===== src/rtl/l2_pkg.sv =====
// Shared types and helpers for the L2 cache control path:
// FSM state enum, cache-op mode codes, one-hot to index encoder.
package l2_pkg;

    typedef enum logic [3:0] {
        S_IDLE         = 4'd0,
        S_LOOKUP       = 4'd1,
        S_CHECK_DIRTY  = 4'd2,
        S_WRITEBACK    = 4'd3,
        S_REFILL_REQ   = 4'd4,
        S_REFILL_WAIT  = 4'd5,
        S_REFILL_WRITE = 4'd6,
        S_UC_WRITE     = 4'd7,
        S_CACOP        = 4'd8
    } l2_state_e;

    localparam logic [1:0] CACOP_INIT      = 2'd0;
    localparam logic [1:0] CACOP_IDX_WBINV = 2'd1;
    localparam logic [1:0] CACOP_HIT_WBINV = 2'd2;

    // Index of the lowest set bit; 0 when no bit is set.
    function automatic logic [3:0] onehot_lsb_enc(input logic [15:0] v);
        logic [3:0] enc;
        enc = 4'd0;
        for (int i = 15; i >= 0; i--) begin
            if (v[i]) enc = 4'(i);
        end
        return enc;
    endfunction

endpackage


===== src/rtl/l2_rr_arbiter.sv =====
// Round-robin arbiter over NUM_REQ requesters.
// Ports: clk/rstn, valid_i, en_i -> gnt_o (one-hot), gnt_id_o, gnt_vld_o.
module l2_rr_arbiter #(
    parameter  int NUM_REQ = 2,
    localparam int REQ_W   = (NUM_REQ > 1) ? $clog2(NUM_REQ) : 1
) (
    input  logic               clk,
    input  logic               rstn,
    input  logic [NUM_REQ-1:0] valid_i,
    input  logic               en_i,
    output logic [NUM_REQ-1:0] gnt_o,
    output logic [REQ_W-1:0]   gnt_id_o,
    output logic               gnt_vld_o
);

    logic [REQ_W-1:0] ptr_q, ptr_d;

    always_comb begin
        int k;
        k         = 0;
        gnt_id_o  = '0;
        gnt_vld_o = 1'b0;
        for (int i = 0; i < NUM_REQ; i++) begin
            k = int'(ptr_q) + i;
            if (k >= NUM_REQ) k = k - NUM_REQ;
            if (en_i && !gnt_vld_o && valid_i[REQ_W'(k)]) begin
                gnt_vld_o = 1'b1;
                gnt_id_o  = REQ_W'(k);
            end
        end
        gnt_o = gnt_vld_o ? (NUM_REQ'(1) << gnt_id_o) : '0;
        ptr_d = (gnt_id_o == REQ_W'(NUM_REQ - 1)) ? '0 : gnt_id_o + 1'b1;
    end

    always_ff @(posedge clk or negedge rstn) begin
        if (!rstn)          ptr_q <= '0;
        else if (gnt_vld_o) ptr_q <= ptr_d;
    end

endmodule


===== src/rtl/l2cache_ctrl_fsm.sv =====
// Main control FSM of the write-back/write-allocate L2 cache.
// Ports: requester handshakes, request-buffer view, cacop, way controls, memory handshake.
module l2cache_ctrl_fsm
    import l2_pkg::*;
#(
    parameter  int WAYS    = 4,
    parameter  int NUM_REQ = 2,
    localparam int WAY_W   = $clog2(WAYS),
    localparam int REQ_W   = (NUM_REQ > 1) ? $clog2(NUM_REQ) : 1
) (
    input  logic               clk,
    input  logic               rstn,
    input  logic [NUM_REQ-1:0] req_valid,
    input  logic [NUM_REQ-1:0] req_write,
    input  logic [NUM_REQ-1:0] req_uc,
    output logic [NUM_REQ-1:0] req_addr_ok,
    output logic [NUM_REQ-1:0] req_data_ok,
    output logic               rbuf_we,
    output logic [REQ_W-1:0]   rbuf_id,
    input  logic [REQ_W-1:0]   cur_id,
    input  logic               cur_write,
    input  logic               cur_uc,
    input  logic               cacop_valid,
    input  logic [1:0]         cacop_mode,
    input  logic [WAY_W-1:0]   cacop_way,
    output logic               cacop_ready,
    input  logic [WAYS-1:0]    hit,
    input  logic [WAY_W-1:0]   victim,
    input  logic               dirty,
    output logic [WAYS-1:0]    data_we,
    output logic               data_replace,
    output logic               data_wb,
    output logic [WAYS-1:0]    tagv_inv,
    output logic               tagv_init,
    output logic [WAY_W-1:0]   tagv_way,
    output logic [WAY_W-1:0]   choose_way,
    output logic [WAY_W-1:0]   dirty_way,
    output logic               dirty_set,
    output logic               dirty_clr,
    output logic [WAYS-1:0]    plru_use,
    output logic               choose_return,
    output logic               mem_req_r,
    output logic               mem_req_w,
    output logic               mem_rdy,
    input  logic               mem_addr_ok_r,
    input  logic               mem_addr_ok_w,
    input  logic               mem_data_ok
);

    l2_state_e          state_q, state_d;
    logic [WAY_W-1:0]   lway_q, lway_d;
    logic               cacop_q, cacop_d;
    logic [WAY_W-1:0]   hway;
    logic               hit_any, lk_hit, arb_en, gnt_vld, fill;
    logic [NUM_REQ-1:0] gnt, cur_oh;
    logic [REQ_W-1:0]   gnt_id;
    logic [WAYS-1:0]    wl, wh, wc;

    assign hway    = WAY_W'(onehot_lsb_enc(16'(hit)));
    assign hit_any = |hit;
    assign lk_hit  = (state_q == S_LOOKUP) && !cur_uc && hit_any;
    // Gating with rstn keeps every output low while reset is held.
    assign arb_en  = rstn &&
                     (((state_q == S_IDLE) && !cacop_valid) || lk_hit);
    assign wl      = WAYS'(1) << lway_q;
    assign wh      = WAYS'(1) << hway;
    assign wc      = WAYS'(1) << cacop_way;
    assign cur_oh  = NUM_REQ'(1) << cur_id;

    l2_rr_arbiter #(.NUM_REQ(NUM_REQ)) u_arb (
        .clk       (clk),
        .rstn      (rstn),
        .valid_i   (req_valid),
        .en_i      (arb_en),
        .gnt_o     (gnt),
        .gnt_id_o  (gnt_id),
        .gnt_vld_o (gnt_vld)
    );

    always_ff @(posedge clk or negedge rstn) begin
        if (!rstn) begin
            state_q <= S_IDLE;
            lway_q  <= '0;
            cacop_q <= 1'b0;
        end else begin
            state_q <= state_d;
            lway_q  <= lway_d;
            cacop_q <= cacop_d;
        end
    end

    always_comb begin
        state_d       = state_q;
        lway_d        = lway_q;
        cacop_d       = cacop_q;
        fill          = 1'b0;
        req_addr_ok   = '0;
        req_data_ok   = '0;
        rbuf_we       = 1'b0;
        rbuf_id       = '0;
        cacop_ready   = 1'b0;
        data_we       = '0;
        data_replace  = 1'b0;
        data_wb       = 1'b0;
        tagv_inv      = '0;
        tagv_init     = 1'b0;
        tagv_way      = '0;
        choose_way    = '0;
        dirty_way     = '0;
        dirty_set     = 1'b0;
        dirty_clr     = 1'b0;
        plru_use      = '0;
        choose_return = 1'b0;
        mem_req_r     = 1'b0;
        mem_req_w     = 1'b0;
        mem_rdy       = 1'b0;

        // Uncached writes are acknowledged only once memory takes them.
        if (gnt_vld) begin
            req_addr_ok = gnt & ~(req_uc & req_write);
            rbuf_we     = 1'b1;
            rbuf_id     = gnt_id;
        end

        unique case (state_q)
            S_IDLE: begin
                if (rstn && cacop_valid) begin
                    cacop_ready = 1'b1;
                    rbuf_we     = 1'b1;
                    cacop_d     = 1'b1;
                    state_d     = S_CACOP;
                end else if (gnt_vld) begin
                    cacop_d = 1'b0;
                    state_d = S_LOOKUP;
                end
            end
            S_LOOKUP: begin
                if (cur_uc) begin
                    state_d = cur_write ? S_UC_WRITE : S_REFILL_REQ;
                end else if (hit_any) begin
                    choose_way = hway;
                    plru_use   = wh;
                    if (cur_write) begin
                        data_we   = wh;
                        dirty_set = 1'b1;
                        dirty_way = hway;
                    end else begin
                        req_data_ok = cur_oh;
                    end
                    state_d = gnt_vld ? S_LOOKUP : S_IDLE;
                end else begin
                    lway_d  = victim;
                    state_d = S_CHECK_DIRTY;
                end
            end
            S_CHECK_DIRTY: begin
                dirty_way  = lway_q;
                choose_way = lway_q;
                tagv_way   = lway_q;
                if (dirty) begin
                    data_wb = 1'b1;
                    state_d = S_WRITEBACK;
                end else begin
                    state_d = cacop_q ? S_IDLE : S_REFILL_REQ;
                end
            end
            S_WRITEBACK: begin
                mem_req_w  = 1'b1;
                data_wb    = 1'b1;
                choose_way = lway_q;
                tagv_way   = lway_q;
                dirty_way  = lway_q;
                if (mem_addr_ok_w)
                    state_d = cacop_q ? S_IDLE : S_REFILL_REQ;
            end
            S_REFILL_REQ: begin
                mem_req_r = 1'b1;
                if (mem_addr_ok_r) begin
                    state_d = S_REFILL_WAIT;
                    fill    = mem_data_ok;
                end
            end
            S_REFILL_WAIT: begin
                mem_rdy = 1'b1;
                fill    = mem_data_ok;
            end
            S_REFILL_WRITE: begin
                data_we    = wl;
                dirty_set  = 1'b1;
                dirty_way  = lway_q;
                choose_way = lway_q;
                plru_use   = wl;
                state_d    = S_IDLE;
            end
            S_UC_WRITE: begin
                mem_req_w = 1'b1;
                if (mem_addr_ok_w) begin
                    req_addr_ok = cur_oh;
                    req_data_ok = cur_oh;
                    state_d     = S_IDLE;
                end
            end
            S_CACOP: begin
                case (cacop_mode)
                    CACOP_INIT: begin
                        tagv_init = 1'b1;
                        tagv_way  = cacop_way;
                        state_d   = S_IDLE;
                    end
                    CACOP_IDX_WBINV: begin
                        tagv_inv = wc;
                        tagv_way = cacop_way;
                        lway_d   = cacop_way;
                        state_d  = S_CHECK_DIRTY;
                    end
                    CACOP_HIT_WBINV: begin
                        if (hit_any) begin
                            tagv_inv = wh;
                            tagv_way = hway;
                            lway_d   = hway;
                            state_d  = S_CHECK_DIRTY;
                        end else begin
                            state_d = S_IDLE;
                        end
                    end
                    default: state_d = S_IDLE;
                endcase
            end
            default: state_d = S_IDLE;
        endcase

        // Refill data arrival, reachable from REFILL_REQ or REFILL_WAIT.
        if (fill) begin
            choose_return = 1'b1;
            if (!cur_uc) begin
                data_replace = 1'b1;
                data_we      = wl;
                dirty_clr    = 1'b1;
                dirty_way    = lway_q;
                choose_way   = lway_q;
                tagv_way     = lway_q;
            end
            if (cur_uc || !cur_write) begin
                req_data_ok = cur_oh;
                if (!cur_uc) plru_use = wl;
                state_d = S_IDLE;
            end else begin
                state_d = S_REFILL_WRITE;
            end
        end
    end

endmodule

===== config.mk =====
export PLATFORM = asap7
export DESIGN_NAME = l2cache_ctrl_fsm
export DESIGN_NICKNAME = d
export VERILOG_FILES = /design/src/rtl/l2_pkg.sv /design/src/rtl/l2_rr_arbiter.sv /design/src/rtl/l2cache_ctrl_fsm.sv
export SDC_FILE = /design/constraint.sdc
export NUM_CORES = 1
export LEC_CHECK = 0
export BUFFER_PORTS_ARGS = -buffer_cell BUFx4_ASAP7_75t_R
export CAP_MARGIN = 20
export CORE_UTILIZATION = 35
export CORNER = BC
export DETAILED_ROUTE_END_ITERATION = 7
export PLACE_DENSITY_LB_ADDON = 0.15
export SLEW_MARGIN = 20
export SYNTH_ARGS = -nofsm -noshare
export SYNTH_HDL_FRONTEND = slang
export SYNTH_SLANG_ARGS = --single-unit

===== constraint.sdc =====
# times in ps, capacitances in fF
create_clock -name clk -period 180 [get_ports clk]
set_input_delay 27 -clock clk [delete_from_list [all_inputs] [get_ports clk]]
set_output_delay 27 -clock clk [all_outputs]
set_load 3 [all_outputs]

==> out/results.ini, run 1 <==
[status]
outcome=complete, but fails checks
violations=setup timing

[clocking]
cts_buffers=3
clock_latency_ps=27
cts_max_path_buffers=2
root_buffer=BUFx2
htree_levels=1
clk_pin_slew_ps=11
cts_tree=built
clkSinkCount=8

[power_and_ir_drop]
irDropWorstVdd_v=0.00723
p_leak_nw=23.9
p_total_mw=1.19
power_density_nw_per_um2=37700

[placed_design]
placed_cells=301
placed_area_sq_um=27.7
port_buffers=58
gp_congestion=0.548
place_hpwl_um=457

[logic_synthesis]
yosysTopAreaCell=DFFASRHQNx1
syn_area_per_cell_sq_um=0.109
ys_top_cells_by_count=INVx1, AND3x1, AND2x2, AO32x1, NAND2x1
ys_types=35
yosysTopAreaCellShare_pct=17.6
ys_warn_count=1
async_flop_share_pct=100
syn_inst=158
ys_ff_latch=8
ys_top_cells_by_area=DFFASRHQNx1, AO32x1, AND3x1
synth_most_common_cell=INVx1
yosysSeqAreaShare_pct=17.6
synth_flop_cell=DFFASRHQNx1
syn_area_sq_um=17.2

[timing]
worst_slack_ps=-47.5
rsz0062_at_grt=yes
max_slew_margin_pct=84.5
worst_slew_pin_slew_ps=49.5
setup_tns_ps=-1250
fmax_mhz=4400
period_needed_ps=227
slew_violations=0
skew_ps=1.49
hold_violations=0
whs_ps=0.757
finalCritPeriodShare_pct=126
setup_viol=37

[global_route]
grt_use_total_pct=8.50
grt_max_degree=15
grt_pass1_vias=2010
grt.overflow.total=0
grt_first_pass_wirelength_um=892

[worst_setup_path]
criticalPathCategory=reg -> out
start_kind=register
crit_fanout=4
required_ps=153
endpoint_kind=output port
critPathArrivalTime_ps=200

[drt]
drt_pre_antenna_iters=4
first_iter_violations=54
route.detailed.drc=0
drt-m2-wl_um=206
ant_nets=0
viasPerCell=6.62
wl_m3_um=284
wl_per_cell_um=1.80
m4_length_um=45
route.vias.total=2104
finalWirelength_um=571

[cells_and_area]
fin_nets=296
area_delta_synth_final_pct=83.7
final_area_sq_um=31.7
drive_above_1_share_pct=60.8
final_cell_count_no_fill=318
diodes=0

[worst_hold_path]
hold_class=in -> async

[floorplan]
die-height_um=9.02
fp-row-count=25
core-area_sq_um=47.0
io_pins=60
die_w_um=9.02
initial_core_util_pct=36.7
die_area_sq_um=81.4

[run]
maxCapViolations=0

-- worst paths after layout --
check                           depth (start not counted)  slack [ps]          end         from
worst min-delay path                                    1         0.8    lway_q[1]         rstn
worst max register to register                          8         -36    lway_q[0]   state_q[0]
min in group clk                                        2          17   state_q[3]  cacop_valid
worst max-delay path                                    6         -47  plru_use[3]   state_q[0]
worst min register to register                          1          41      cacop_q      cacop_q
max in group asynchronous                               1         167  u_arb.ptr_q         rstn
-- critical path, stage by stage, from the launching register on --
cell         delay, ps
DFFASRHQNx1         52
INVx2               11
OA21x2              21
AND3x4              18
AO32x1              27
AO32x1              27
BUFx4f              15
-- area by class of cell --
type / count / area, sq um
tie: 8 / 0.350
inverter: 24 / 1.12
sequential: 8 / 3.03
fill: 245 / 15.3
timing repair buffer: 108 / 11.8
multi-input combinational: 117 / 13.7
clock buffer: 3 / 0.219
tap: 50 / 1.46
-- cell families after synthesis --
logic type,after synthesis,share of synthesized area [%]
buf+inv,32,10.2
other cells,1,0.254
compound gates,53,37.7
simple gates,63,33.3
xor+xnor,1,0.930
flops,8,17.6
-- registers in the layout, indices dropped and copies added (netlist names) --
name,cells
cacop_q,1
lway_q,2
state_q,4
u_arb.ptr_q,1
-- metal layers --
layer / GRT usage (%) / share of wire (%) / up-vias
M6: 0 / 0 / 0
M4: 1.61 / 7.9 / 45
M1: - / - / 805
M2: 18.5 / 36 / 1085
M3: 18.1 / 50 / 169
M7: 0 / 0 / -
M5: 2.78 / 6.0 / 0
-- metrics by stage --
step / worst slack, ps / util (%)
after global placement: -22.7 / 58.9
after floorplan: -21.9 / -
after global routing: -52.0 / 67.4
after CTS: -46.9 / 65.2
final: -47.5 / 67.4
after detailed placement: -22.6 / 58.9
-- cells in the final DEF (no fill, tap or decap), types with 6 or more instances in the layout --
master,synthesis,final
TIEHIx1,1,8
OR3x1,7,6
AO21x1,8,8
INVx1,22,19
AND2x4,1,7
BUFx6f,1,27
DFFASRHQNx1,8,8
BUFx3,2,38
AO32x1,13,13
NAND2x1,9,6
OA21x2,7,7
AND3x4,0,6
BUFx4f,0,13
NOR2x1,6,6
AND2x2,13,7
BUFx4,0,30
AND3x1,15,11
-- timing repair --
item                                    CTS  global route
endpoints found under the setup margin   36            38
hold buffers                              0             0
pin swaps                                23            16
gates resized for setup                  56            21
setup buffers                            12             4
gates cloned                              0             0
-- report_power, final --
| part | leakage [nW] | switching, mW | internal [mW] |
|---|---|---|---|
| clock | 0.130 | 0.0218 | 0.0223 |
| combinational | 22.8 | 0.445 | 0.563 |
| sequential | 0.922 | 0.0319 | 0.110 |
(Power assumes the default switching activity.)
==> run 2, diff against run 1 <==
--- a/config.mk
+++ b/config.mk
@@ -11,6 +11,7 @@
 export CORNER = BC
 export DETAILED_ROUTE_END_ITERATION = 7
 export PLACE_DENSITY_LB_ADDON = 0.15
+export SKIP_CTS_REPAIR_TIMING = 1
 export SLEW_MARGIN = 20
 export SYNTH_ARGS = -nofsm -noshare
 export SYNTH_HDL_FRONTEND = slang
==> run 2 against run 1 <==
Compared with the run above:
- the flow still finishes with violations (setup timing)
- die area did not move
- maximum frequency barely moved
- register-to-register slack got worse by 2 ps
- non-clock buffer count fell by 5
==> out/results.ini, run 2 (synthesis gave the netlist of run 1 again) <==
[status]
outcome=complete, but fails checks
violations=setup timing

[worst_hold_path]
hold_class=in -> async

[placed_design]
pre_cts_slack_ps=-22.6  ; unchanged
gp_congestion=0.548  ; unchanged
port_buffers=58  ; unchanged
placed_area_sq_um=27.7  ; unchanged
place_hpwl_um=457  ; unchanged

[cells_and_area]
fillCellCount=249  ; +1.6%
fin_util_pct=65.6  ; -1.8 points
final_area_sq_um=30.8  ; -2.7%
final_common_cell=BUFx3
drive_above_1_share_pct=59.3  ; -1.5 points
fin_nets=291  ; -1.7%
ff_latch_area_sq_um=3.03  ; unchanged
largestRegisters=state_q (4), lway_q (2)
largest_reg_flops=4  ; unchanged
area_delta_synth_final_pct=78.8
final_cell_mix=BUFx3, BUFx4, BUFx6f, INVx1, AO32x1
multiInputGateArea_sq_um=13.6  ; -0.43%
diodes=0  ; unchanged
regMostFlops=state_q

[drt]
wl_m3_um=278  ; -2.1%
drt_pre_antenna_iters=3  ; -1
wl_per_cell_um=1.79  ; -0.18%
finalWirelength_um=561  ; -1.8%
viasPerCell=6.63  ; +0.15%
drt-m2-wl_um=194  ; -5.8%
route.detailed.drc=0  ; unchanged
first_iter_violations=47  ; -13%
ant_nets=0  ; unchanged
route.vias.total=2074  ; -1.4%
m4_length_um=55  ; +22%

[worst_setup_path]
endpoint_kind=output port
crit_fanout=4  ; unchanged
slowest_delay_ps=52  ; about the same
crit_chain=INVx2 > BUFx3 > OR4x1 > OAI21x1 > AO33x2 > BUFx4
critPathArrivalTime_ps=200  ; about the same
start_kind=register
criticalPathCategory=reg -> out
required_ps=153  ; about the same
cp_slowest_cell=DFFASRHQNx1

[global_route]
grt_first_pass_wirelength_um=847  ; -5.0%
grt.overflow.total=0  ; unchanged
grt_use_total_pct=8.05  ; -0.45 points
grt_pass1_vias=1922  ; -4.4%
grt_max_degree=15  ; unchanged

[timing]
finalCritPeriodShare_pct=126  ; about the same
setup_viol=37  ; unchanged
worst_slew_pin_slew_ps=48.4  ; -1.13 ps
slew_violations=0  ; unchanged
rsz0062_at_grt=yes
fmax_mhz=4400  ; about the same
hold_violations=0  ; unchanged
worst_slack_ps=-47.5  ; -0.0373 ps
period_needed_ps=227  ; +0.0373 ps
whs_ps=0.760  ; +0.00266 ps
skew_ps=1.13  ; -0.365 ps
max_slew_margin_pct=84.9  ; +0.35 points

[floorplan]
fp-row-count=25  ; unchanged
core-area_sq_um=47.0  ; unchanged
die-height_um=9.02  ; unchanged
die_w_um=9.02  ; unchanged
io_pins=60  ; unchanged
initial_core_util_pct=36.7  ; unchanged
die_area_sq_um=81.4  ; unchanged

[clocking]
cts_buffers=3  ; unchanged
cts_max_path_buffers=2  ; unchanged
htree_levels=1  ; unchanged
root_buffer=BUFx2
cts_tree=built
clkSinkCount=8  ; unchanged
clock_latency_ps=27  ; about the same
clk_pin_slew_ps=11  ; about the same

[power_and_ir_drop]
power_density_nw_per_um2=37500  ; -0.61%
irDropWorstVdd_v=0.00708  ; -2.1%
p_total_mw=1.16  ; -3.3%
p_leak_nw=22.8  ; -4.7%

[run]
maxCapViolations=0  ; unchanged

run 2: worst paths after layout:
path                                   from    endpoint  slack [ps]  depth (start not counted)
max in group asynchronous              rstn  state_q[2]         168                          1
worst min-delay path                   rstn     cacop_q         0.8                          1
min in group clk                cacop_valid  state_q[3]          17                          2
worst max-delay path             state_q[0]  data_we[0]         -47                          6
worst min register to register      cacop_q     cacop_q          41                          1
worst max register to register   state_q[0]   lway_q[0]         -38                          8
run 2: cell type report:
class                      count  share of cell area (%)
multi-input combinational    117                    44.1
timing repair buffer         103                    35.8
sequential                     8                    9.83
tap                           50                    4.73
inverter                      24                    3.64
tie                            8                    1.13
clock buffer                   3                   0.709
run 2: per-stage QoR:
step | cells | TNS (ps)
6_report | 313 | -1266
2_1_floorplan | 165 | -159
5_1_grt | 313 | -1403
3_5_place_dp | 301 | -330
4_1_cts | 304 | -1203
3_3_place_gp | 301 | -322
run 2: report_power, final:
group | leakage [nW] | switching, mW | internal (mW)
Sequential | 0.922 | 0.0319 | 0.110
Clock | 0.130 | 0.0218 | 0.0223
Combinational | 21.7 | 0.434 | 0.535
Total | 22.8 | 0.488 | 0.668
run 2: worst max-delay path: cells and delay by family (launching register included):
family / cells / cell delay, ps
flops: 1 / 52
buf+inv: 3 / 46
compound gates: 2 / 38
simple gates: 1 / 35
run 2: layer usage:
| layer | track usage (%) | share of wire, % | up-vias |
|---|---|---|---|
| M7 | 0 | 0 | - |
| M6 | 0 | 0 | 0 |
| M5 | 2.51 | 5.9 | 0 |
| M4 | 1.56 | 9.8 | 47 |
| M3 | 16.6 | 50 | 163 |
| M2 | 18.1 | 35 | 1069 |
| M1 | - | - | 795 |
==> run 3, diff against run 2 <==
--- a/config.mk
+++ b/config.mk
@@ -11,6 +11,7 @@
 export CORNER = BC
 export DETAILED_ROUTE_END_ITERATION = 7
 export PLACE_DENSITY_LB_ADDON = 0.15
+export REMOVE_ABC_BUFFERS = 1
 export SKIP_CTS_REPAIR_TIMING = 1
 export SLEW_MARGIN = 20
 export SYNTH_ARGS = -nofsm -noshare
==> run 3 against run 2 <==
Compared with the run above:
- the flow still finishes with violations (setup timing)
- global-route usage is essentially flat
- register-to-register slack gained 24 ps
- wire length shrank 2.9%
- power shrank 2.3%
- clock power grew 4.5%
- worst setup slack lost 8.5 ps
- final area grew 0.19%
- clock-buffer cell count is the same
==> out/results.ini, run 3 (synthesis gave the netlist of run 1 again) <==
[worst_setup_path]
crit_fanout=6  ; +2
required_ps=153  ; about the same
slowest_delay_ps=59  ; +7 ps
start_kind=register
crit_chain=INVx2 > OA21x2 > AND3x2 > AO32x1 > AO32x1 > BUFx4f
crit-reg2reg-launch=state_q[0]
endpoint_kind=output port
criticalPathCategory=reg -> out
rrSetupSlack_ps=-14  ; +24 ps
crit_top_cell=AO32x1
critPathArrivalTime_ps=209  ; +9 ps
r2r_end=state_q[2]
rr_worst_depth=7  ; -1
cp_slowest_cell=DFFASRHQNx1

[drt]
ant_nets=0  ; unchanged
route.vias.total=2054  ; -0.96%
drt-m2-wl_um=187  ; -3.6%
first_iter_violations=44  ; -6.4%
wl_m3_um=271  ; -2.5%
drt_pre_antenna_iters=5  ; +2
route.detailed.drc=0  ; unchanged
m4_length_um=51  ; -7.3%
wl_per_cell_um=1.74  ; -3.2%
viasPerCell=6.54  ; -1.3%
finalWirelength_um=545  ; -2.9%

[cells_and_area]
area_delta_synth_final_pct=79.1
drive_above_1_share_pct=58.7  ; -0.60 points
final_cell_mix=BUFx3, BUFx4, BUFx6f, INVx1, BUFx4f
multiInputGateArea_sq_um=13.3  ; -2.1%
final_area_sq_um=30.9  ; +0.19%
largest_reg_flops=4  ; unchanged
regMostFlops=state_q
ff_latch_area_sq_um=3.03  ; unchanged
fin_nets=292  ; +0.34%
diodes=0  ; unchanged
fillCellCount=244  ; -2.0%
final_common_cell=BUFx3
largestRegisters=state_q (4), lway_q (2)

[status]
outcome=complete, but fails checks
violations=setup timing

[timing]
period_needed_ps=236  ; +8.54 ps
rsz0062_at_grt=yes
finalCritPeriodShare_pct=131  ; +4.7 points
slew_violations=0  ; unchanged
fmax_mhz=4240  ; -3.6%
setup_tns_ps=-1334  ; -67.1 ps
worst_slack_ps=-56.0  ; -8.54 ps
worst_slew_pin_slew_ps=53.1  ; +4.71 ps
max_slew_margin_pct=83.4  ; -1.5 points
setup_viol=39  ; +5.4%
hold_violations=0  ; unchanged
skew_ps=1.98  ; +0.854 ps

[floorplan]
initial_core_util_pct=36.7  ; unchanged
io_pins=60  ; unchanged
die_area_sq_um=81.4  ; unchanged
fp-row-count=25  ; unchanged
core-area_sq_um=47.0  ; unchanged
die_w_um=9.02  ; unchanged
die-height_um=9.02  ; unchanged

[worst_hold_path]
hold_class=in -> async

[power_and_ir_drop]
irDropWorstVdd_v=0.00722  ; +2.1%
p_leak_nw=23.0  ; +1.2%
power_density_nw_per_um2=36600  ; -2.5%

[global_route]
grt_pass1_vias=1930  ; +0.42%
grt.overflow.total=0  ; unchanged
grt_first_pass_wirelength_um=843  ; -0.47%
grt_use_total_pct=8.07  ; +0.018 points
grt_max_degree=15  ; unchanged

[clocking]
cts_tree=built
htree_levels=1  ; unchanged
cts_max_path_buffers=2  ; unchanged
clk_pin_slew_ps=13  ; +2 ps
clock_latency_ps=28  ; about the same
cts_buffers=3  ; unchanged
root_buffer=BUFx2
clkSinkCount=8  ; unchanged

[placed_design]
port_buffers=58  ; unchanged
placed_area_sq_um=27.7  ; -0.11%
gp_congestion=0.578  ; +5.5%
place_hpwl_um=456  ; -0.11%

[run]
maxCapViolations=0  ; unchanged

[run 3: changes by cell type in the layout (fill, tap and decap cells not counted), moves of 2 or more]
cell,delta
BUFx4,-6
AND2x2,+2
BUFx6f,+4
BUFx3,-2
AND3x2,+2
BUFx4f,+4
AND2x4,-2
[run 3: report_power, final]
part / internal, mW / switching [mW]
sequential: 0.110 / 0.0366
clock: 0.0224 / 0.0237
combinational: 0.516 / 0.420
[run 3: area by class of cell]
type | instances | share of cell area, %
Multi-Input combinational cell | 117 | 43.1
Clock buffer | 3 | 0.708
Sequential cell | 8 | 9.82
Tap cell | 50 | 4.72
Timing Repair Buffer | 104 | 36.9
Tie cell | 8 | 1.13
Inverter | 24 | 3.68
[run 3: stage by stage]
step | power [mW] | util (%) | setup WS, ps | std cells | hold slack (ps)
floorplan | 0.605 | - | -50.2 | 157 | 10.1
global placement | 0.944 | 58.8 | -21.9 | 302 | 35.9
detailed placement | 0.947 | 58.8 | -26.9 | 302 | 36.0
CTS | 0.994 | 59.3 | -59.6 | 305 | -1.94
global route | 1.16 | 65.7 | -59.8 | 314 | 9.57
finish | 1.13 | 65.7 | -56.0 | 314 | 9.55
[run 3: worst max path at each step]
stage               startpoint             end  cells after the start
floorplan           state_q[0]     plru_use[3]                      5
global placement    state_q[0]  req_addr_ok[0]                      6
detailed placement  state_q[0]     plru_use[0]                      6
CTS                 state_q[0]     plru_use[0]                      6
global route        state_q[0]  req_addr_ok[0]                      6
finish              state_q[0]     plru_use[0]                      6
[run 3: worst max-delay path, delay by kind of cell, from the launching register on]
kind	cells	cell delay, ps
buffers and inverters	2	31
and+or+nand+nor	1	22
DFF	1	59
AOI/OAI and AO/OA	3	68
[run 3: layer usage]
layer	vias up	share of wire (%)	GRT usage, %
M1	797	-	-
M4	50	9.4	1.67
M7	-	0	0
M3	158	50	16.1
M5	0	6.2	3.49
M2	1049	34	18.0
M6	0	0	0
